==> config.mk <==
export PLATFORM = ihp-sg13g2
export DESIGN_NAME = sc_bus_master
export DESIGN_NICKNAME = d
export VERILOG_FILES = /design/src/rtl/sc_bus_pkg.sv /design/src/rtl/sc_cmd_fifo.sv /design/src/rtl/sc_bus_master.sv
export SDC_FILE = /design/constraint.sdc
export NUM_CORES = 1
export LEC_CHECK = 0
export ABC_AREA = 1
export BUFFER_PORTS_ARGS = -buffer_cell sg13g2_buf_2
export CAP_MARGIN = 25
export CORE_MARGIN = 20
export CORE_UTILIZATION = 39
export DETAILED_ROUTE_END_ITERATION = 10
export GPL_ROUTABILITY_DRIVEN = 0
export REMOVE_ABC_BUFFERS = 1
export SYNTH_ARGS = -nofsm -noshare
export SYNTH_HDL_FRONTEND = slang
export SYNTH_SLANG_ARGS = --single-unit
==> constraint.sdc <==
create_clock -name clk -period 3.3 [get_ports clk]
set_input_delay 0.165 -clock clk [delete_from_list [all_inputs] [get_ports clk]]
set_output_delay 0.165 -clock clk [all_outputs]
set_load 0.01 [all_outputs]
==> src/rtl/sc_bus_pkg.sv <==
// sc_bus_pkg: shared widths, FSM state and command/response payload types for sc_bus_master
package sc_bus_pkg;
    localparam int ADDR_W = 16;
    localparam int DATA_W = 32;

    typedef enum logic [1:0] {IDLE, ACCESS, RESP} state_t;

    typedef struct packed {
        logic              rw;
        logic [ADDR_W-1:0] addr;
        logic [DATA_W-1:0] wdata;
    } cmd_t;

    typedef struct packed {
        logic              rw;
        logic [DATA_W-1:0] rdata;
        logic              err;
    } rsp_t;
endpackage

==> src/rtl/sc_cmd_fifo.sv <==
// sc_cmd_fifo: power-of-two command FIFO; push/pop are gated internally by full/empty
module sc_cmd_fifo
    import sc_bus_pkg::*;
#(
    parameter int DEPTH = 4
) (
    input  logic clk,
    input  logic reset,
    input  logic push,
    input  cmd_t din,
    input  logic pop,
    output cmd_t dout,
    output logic full,
    output logic empty
);
    localparam int AW = $clog2(DEPTH);

    // extra pointer bit tells full from empty when the indices match
    logic [AW:0] wp, rp;
    cmd_t        mem [DEPTH];

    assign empty = wp == rp;
    assign full  = (wp[AW] != rp[AW]) && (wp[AW-1:0] == rp[AW-1:0]);
    assign dout  = mem[rp[AW-1:0]];

    always_ff @(posedge clk or posedge reset) begin
        if (reset) begin
            wp <= '0;
            rp <= '0;
        end else begin
            if (push && !full) wp <= wp + 1'b1;
            if (pop && !empty) rp <= rp + 1'b1;
        end
    end

    always_ff @(posedge clk) begin
        if (push && !full) mem[wp[AW-1:0]] <= din;
    end
endmodule

==> src/rtl/sc_bus_master.sv <==
// sc_bus_master: queues read/write commands and runs each as one timed target-port
// transaction, returning in-order responses
module sc_bus_master
    import sc_bus_pkg::*;
#(
    parameter int CMD_DEPTH = 4,
    parameter int TIMEOUT   = 16
) (
    input  logic              clk,
    input  logic              reset,
    input  logic              cmd_valid,
    output logic              cmd_ready,
    input  logic              cmd_rw,
    input  logic [ADDR_W-1:0] cmd_addr,
    input  logic [DATA_W-1:0] cmd_wdata,
    output logic              rsp_valid,
    input  logic              rsp_ready,
    output logic              rsp_rw,
    output logic [DATA_W-1:0] rsp_rdata,
    output logic              rsp_err,
    output logic              bus_cs,
    output logic              bus_rw,
    output logic [ADDR_W-1:0] bus_addr,
    output logic [DATA_W-1:0] bus_wdata,
    input  logic              bus_ready,
    input  logic [DATA_W-1:0] bus_rdata,
    output logic              busy
);
    localparam int          TW   = $clog2(TIMEOUT);
    localparam logic [TW-1:0] TMAX = TW'(TIMEOUT - 1);

    state_t        state, state_nx;
    cmd_t          cmd_in, head, op;
    rsp_t          rsp;
    logic          full, empty, pop;
    logic [TW-1:0] timer;

    assign cmd_in = '{rw: cmd_rw, addr: cmd_addr, wdata: cmd_wdata};

    sc_cmd_fifo #(.DEPTH(CMD_DEPTH)) u_fifo (
        .clk   (clk),
        .reset (reset),
        .push  (cmd_valid),
        .din   (cmd_in),
        .pop   (pop),
        .dout  (head),
        .full  (full),
        .empty (empty)
    );

    always_ff @(posedge clk or posedge reset) begin
        if (reset) state <= IDLE;
        else       state <= state_nx;
    end

    // bus_ready has priority over the timeout in the same cycle
    always_comb begin
        state_nx = (state == IDLE)   ? (empty ? IDLE : ACCESS) :
                   (state == ACCESS) ? ((bus_ready || timer == TMAX) ? RESP : ACCESS) :
                                       (rsp_ready ? IDLE : RESP);
    end

    always_comb begin
        pop       = (state == IDLE) && !empty;
        bus_cs    = state == ACCESS;
        rsp_valid = state == RESP;
    end

    always_ff @(posedge clk or posedge reset) begin
        if (reset) begin
            op    <= '0;
            rsp   <= '0;
            timer <= '0;
        end else if (pop) begin
            op    <= head;
            timer <= '0;
        end else if (state == ACCESS) begin
            timer <= timer + 1'b1;
            if (bus_ready)          rsp <= '{rw: op.rw, rdata: op.rw ? bus_rdata : '0, err: 1'b0};
            else if (timer == TMAX) rsp <= '{rw: op.rw, rdata: '0, err: 1'b1};
        end
    end

    assign cmd_ready = !full;
    assign bus_rw    = op.rw;
    assign bus_addr  = op.addr;
    assign bus_wdata = op.wdata;
    assign rsp_rw    = rsp.rw;
    assign rsp_rdata = rsp.rdata;
    assign rsp_err   = rsp.err;
    assign busy      = (state != IDLE) || !empty;
endmodule

* Word-level counts from Yosys, hierarchy flattened
Memories as Yosys holds them, arrays and structs flattened. A register that Yosys moved wholly into a read port is not among the register bits.
Index checks and enable logic that the tools add are counted.
** Operators by class
- Add/sub/neg operators :: 3
- Equal/unequal tests :: 6
- Mux-type cells :: 12
- Bitwise gates (word level) :: 1
- Reductions and logical operators :: 13
** Operators with widths (number)
- 34-bit 2-to-1 mux :: 2
- 32-bit 2-to-1 mux :: 1
- 2-bit 2-to-1 mux :: 4
- 4-bit 2-to-1 mux :: 2
- 3-bit by 1-bit adder with 3-bit output, second input constant :: 2
- 2-bit nonzero test :: 3
- 4-bit by 1-bit adder with 4-bit output, second input constant :: 1
- 4-bit == test, second input constant :: 1
- 1-bit logical AND :: 4
- 3-bit == test :: 1
- 1-bit 2-to-1 mux :: 3
- 3-bit AND reduction :: 1
- 2-bit by 1-bit == test with 1-bit output, second input constant :: 1
- 2-bit == test :: 1
- 2-bit == test, second input constant :: 1
- 1-bit zero test :: 2
- 2-bit zero test :: 1
- 1-bit logical OR :: 2
- 1-bit != test :: 1
- 1-bit inverter :: 1
** Word-level totals
- Flip-flop bits (word level) :: 46
- Bits in writable memories :: 196
- Output and inout bits :: 87
- Memories :: 1
** Memories
- u_fifo.mem :: depth 4, width 49, rd ports 1, clocked after memory_dff 1, wr ports 1, RTL line sc_cmd_fifo.sv:20 : cmd_t mem [DEPTH];

* Longest topological paths before layout
- Depth in word-level cells :: 6
- Gate-level depth with buffers :: 11
- Depth with buffers taken out :: 6

* Modules after synthesis
Synthesis repeated with hierarchy kept, for this count alone.
** Second synthesis, totals
- Cell total of the unflattened synthesis :: 1511
- Area total of the unflattened synthesis :: 25809.8 um2
** By module, submodules not included
- sc_cmd_fifo :: times used 1, cells an instance 1151, area an instance 18394.3 um2, seq. area each 9895.7 um2
- sc_bus_master :: times used 1, cells an instance 360, area an instance 7415.5 um2, seq. area each 4360.0 um2

* Worst setup path before layout
OpenSTA, ideal clock, no wires.
- Kind :: reg-to-reg
- Start point :: register u_fifo.rp[0]
- End point :: memory u_fifo.mem[0][38] in the netlist's numbering
- Setup time :: 118 ps
- Arrival :: 995 ps
- Path slack :: 2187 ps
- Cell stages (with the launch flop) :: 12
- Clock period less this slack :: 1113 ps
- Cells stage by stage :: dfrbpq_1 buf_8 xnor2_1 nand3_1 buf_4 buf_8 nand3_1 buf_8 buf_16 buf_16 nand2_2 nand2_2
** On the way
- Longest elaborated chain between the ends :: 6
** RTL lines
- start: declaration :: RTL line sc_cmd_fifo.sv:19 : logic [AW:0] wp, rp;
- start signal: assignment :: RTL line sc_cmd_fifo.sv:32 : if (pop && !empty) rp <= rp + 1'b1;
- 2-bit == test :: RTL line sc_cmd_fifo.sv:23 : assign full = (wp[AW] != rp[AW]) && (wp[AW-1:0] == rp[AW-1:0]);
- 1-bit logical AND :: RTL line sc_cmd_fifo.sv:23
- 1-bit zero test :: RTL line sc_cmd_fifo.sv:37 : if (push && !full) mem[wp[AW-1:0]] <= din;
- 1-bit logical AND :: RTL line sc_cmd_fifo.sv:37
- 1-bit 2-to-1 mux :: RTL line sc_cmd_fifo.sv:37
- 1-bit 2-to-1 mux (implied by the code) :: RTL line sc_cmd_fifo.sv:37
- end: declaration :: RTL line sc_cmd_fifo.sv:20
No other way between the ends.

* Final worst setup path
- Start point :: register u_fifo.rp[0]
- End point :: output cmd_ready
** On the way
- Longest elaborated chain between the ends :: 3
** RTL lines
- 2-bit == test :: RTL line sc_cmd_fifo.sv:23
- 1-bit logical AND :: RTL line sc_cmd_fifo.sv:23
- 1-bit zero test :: RTL line sc_bus_master.sv:84 : assign cmd_ready = !full;
- end: declaration :: RTL line sc_bus_master.sv:12 : output logic cmd_ready,
No other way between the ends.

==> out/metrics.yaml <==
cpMostUsedCell: "buf_1"
tightest_slew_ns: 0.458
ys_ff_latch: 291
start_util_pct: 39.8
timing.rr.start: "u_fifo.rp[0]$_DFFE_PP0P_"
leakage_nw: 2220
start_kind: "register"
critPathCaptureType: "output pin"
whs_ns: 0.0357
drive_gt1_share_pct: 12.3
yosysTopAreaCell: "dfrbpq_1"
cp-startpoint: "u_fifo.rp[0]$_DFFE_PP0P_"
area_growth_pct: 20.1
final_cells: 2023
fin_worst_skew_ns: 0.00866
grt_max_degree: 9
cpLargestDelayFamily: "buffers and inverters"
period_needed_ns: 2.13
r2r_setup_slack_ns: 1.31
synth_area_sq_um: 25200
postCtsSetupRepairBufs: 0
cts_resized: 0
ys_types: 23
drc_errors: 0
cp.depth: 8
num_io_pins: 173
slew_viol_final: 0
tapCellCount: 0
regArea_sq_um: 14300
vias_per_cell: 5.99
netlist_top_cells_count: "nand2_1, dfrbpq_1, nand4_1"
fp.coreArea_sq_um: 63300
grt-ovfl-total: 0
yosysWarnings: 1
dpl.hpwl_um: 43800
worstReg2RegEnd: "u_fifo.mem[3][8]$_DFFE_PP_"
fill_cells: 3721
std_cell_rows: 66
crit_end: "cmd_ready"
diodes: 0
relSlewSlack_pct: 81.7
cap_violations: 0
cts_buffer_depth: 3
yosys.area.top_type_share_pct: 56.6
die_w_um: 294
drv_fanout: 0
grt_pass1_vias: 12500
nets: 2107
worst_slack_ns: 1.17
clk_pin_slew_worst_paths_ns: 0.03
die_area_sq_um: 86500
synth_area_leaders: "dfrbpq_1, nand2_1, nand4_1"
power_density_nw_per_um2: 486
htreeDepth: 3
cp_max_fo: 8
rr_worst_depth: 9
insertion_delay_ns: 0.31
ant_nets: 0
synthCells: 1541
dp_cells: 1971
ys_seq_area_share_pct: 56.6
antenna_found_initial: 0
multi_input_area_sq_um: 9120
path_buf_inv: 6
cts_tree: "done"
cpPeakStageDelay_ns: 0.30
synth.most_common_cell: "nand2_1"
numPortBuffers: 172
wl_per_cell_um: 28.0
final_hold_viol_count: 0
rsz0062_at_grt: "false"
firstDrtPassIters: 5
die_y_um: 294
synthFlopType: "dfrbpq_1"
grt_pass1_wl_um: 86800
post-place-ws_ns: 1.30
crit_arrival_ns: 1.97
cp.required_ns: 3.13
setup_viol: 0
worst-setup-path-type: "register to output pin"
hold_path_class: "primary input to register"
clock.fmax_mhz: 469
peakVddDrop_v: 0.0133
syn_area_per_cell_sq_um: 16.3
cts_buffers: 46
routed_wl_um: 56600
drtIter0Drc: 604
cts.sinks: 291
status: "completed"
clock-root-buffer: "buf_8"
path_cells: "xnor2_1 > nand3_1 > buf_1 > buf_1 > buf_1 > buf_1 > buf_1 > buf_2"
grt_usage_pct: 8.49
period_share_pct: 64.6
num_vias: 12100
crit_slowest_cell: "nand3_1"
[sequential cells by signal (all words and copies together) (netlist names)]
signal,count
bus_addr,16
u_fifo.mem,196
bus_wdata,32
rsp_rdata,32
u_fifo.rp,3
rsp_err,1
timer,4
bus_rw,1
rsp_rw,1
u_fifo.wp,3
state,2
[worst reg2reg max path, delay by kind of cell, from the launching register on]
kind	cells	stage delay [ns]
buffers and inverters	4	0.87
XOR/XNOR	1	0.14
AND/OR/NAND/NOR	4	0.60
flip-flops	1	0.25
[what timing repair did]
item / CTS / global route
setup endpoints to repair: 0 / 0
hold buffers: 1 / 1
endpoints found under the hold margin: 1 / 1
[cells in the final DEF, fill, tap and decap left out]
master           n
nand2_1        534
dfrbpq_1       291
nand4_1        228
buf_1          210
tiehi          196
buf_2          172
o21ai_1        137
nor2_1          56
a22oi_1         49
inv_1           42
buf_16          41
nand2_2         22
nand3_1         13
buf_8            9
xnor2_1          6
inv_2            3
xor2_1           3
nand2b_1         3
nor2_2           2
nor2b_1          2
dlygate4sd3_1    2
a21oi_1          1
nand3b_1         1
[logic make-up after synthesis]
family | synth area share (%)
simple gates | 28.6
flops | 56.6
buf+inv | 7.16
compound gates | 7.08
xor+xnor | 0.519
other cells | 0.0288
[metrics by stage]
| stage | TNS (ns) | power [W] | utilization [%] | instance area [sq um] |
|---|---|---|---|---|
| floorplan | -723.23 | 0.00994 | - | 25000 |
| global placement | 0 | 0.0115 | 44.4 | 28100 |
| detailed placement | 0 | 0.0117 | 44.4 | 28100 |
| CTS | 0 | 0.0147 | 47.7 | 30200 |
| global route | 0 | 0.0155 | 47.7 | 30200 |
| finish | 0 | 0.0147 | 47.7 | 30200 |
[worst min path at each step]
stage	startpoint	to	slack, ns	depth (start not counted)
floorplan	bus_ready	rsp_err$_DFFE_PP0P_	0.24	1
global placement	u_fifo.mem[2][16]$_DFFE_PP_	u_fifo.mem[2][16]$_DFFE_PP_	0.28	2
detailed placement	u_fifo.mem[3][12]$_DFFE_PP_	u_fifo.mem[3][12]$_DFFE_PP_	0.28	2
CTS	bus_rdata[6]	rsp_rdata[6]$_DFFE_PP0P_	0.005	3
global route	bus_rdata[28]	rsp_rdata[28]$_DFFE_PP0P_	0.003	3
finish	bus_rdata[16]	rsp_rdata[16]$_DFFE_PP0P_	0.04	3
[routing by layer]
metal	GRT usage, %	wire length, um	part of all wire, %
Metal5	0	4	0.0071
Metal4	0.0797	1600	2.8
Metal2	20.1	28000	50
Metal3	14.3	27000	48
[where the power goes]
part | internal [W] | switching (W)
Sequential | 0.00697 | 0.000535
Clock | 0.00200 | 0.00107
Combinational | 0.00141 | 0.00269
Total | 0.0104 | 0.00430
[layout make-up]
cell class	instances	share of cell area, %
Tie cell	196	4.70
Multi-Input combinational cell	1057	30.2
Clock buffer	50	6.85
Inverter	45	0.828
Timing Repair Buffer	384	10.3
Sequential cell	291	47.1
Note: power is estimated with default switching activity, not from simulation.
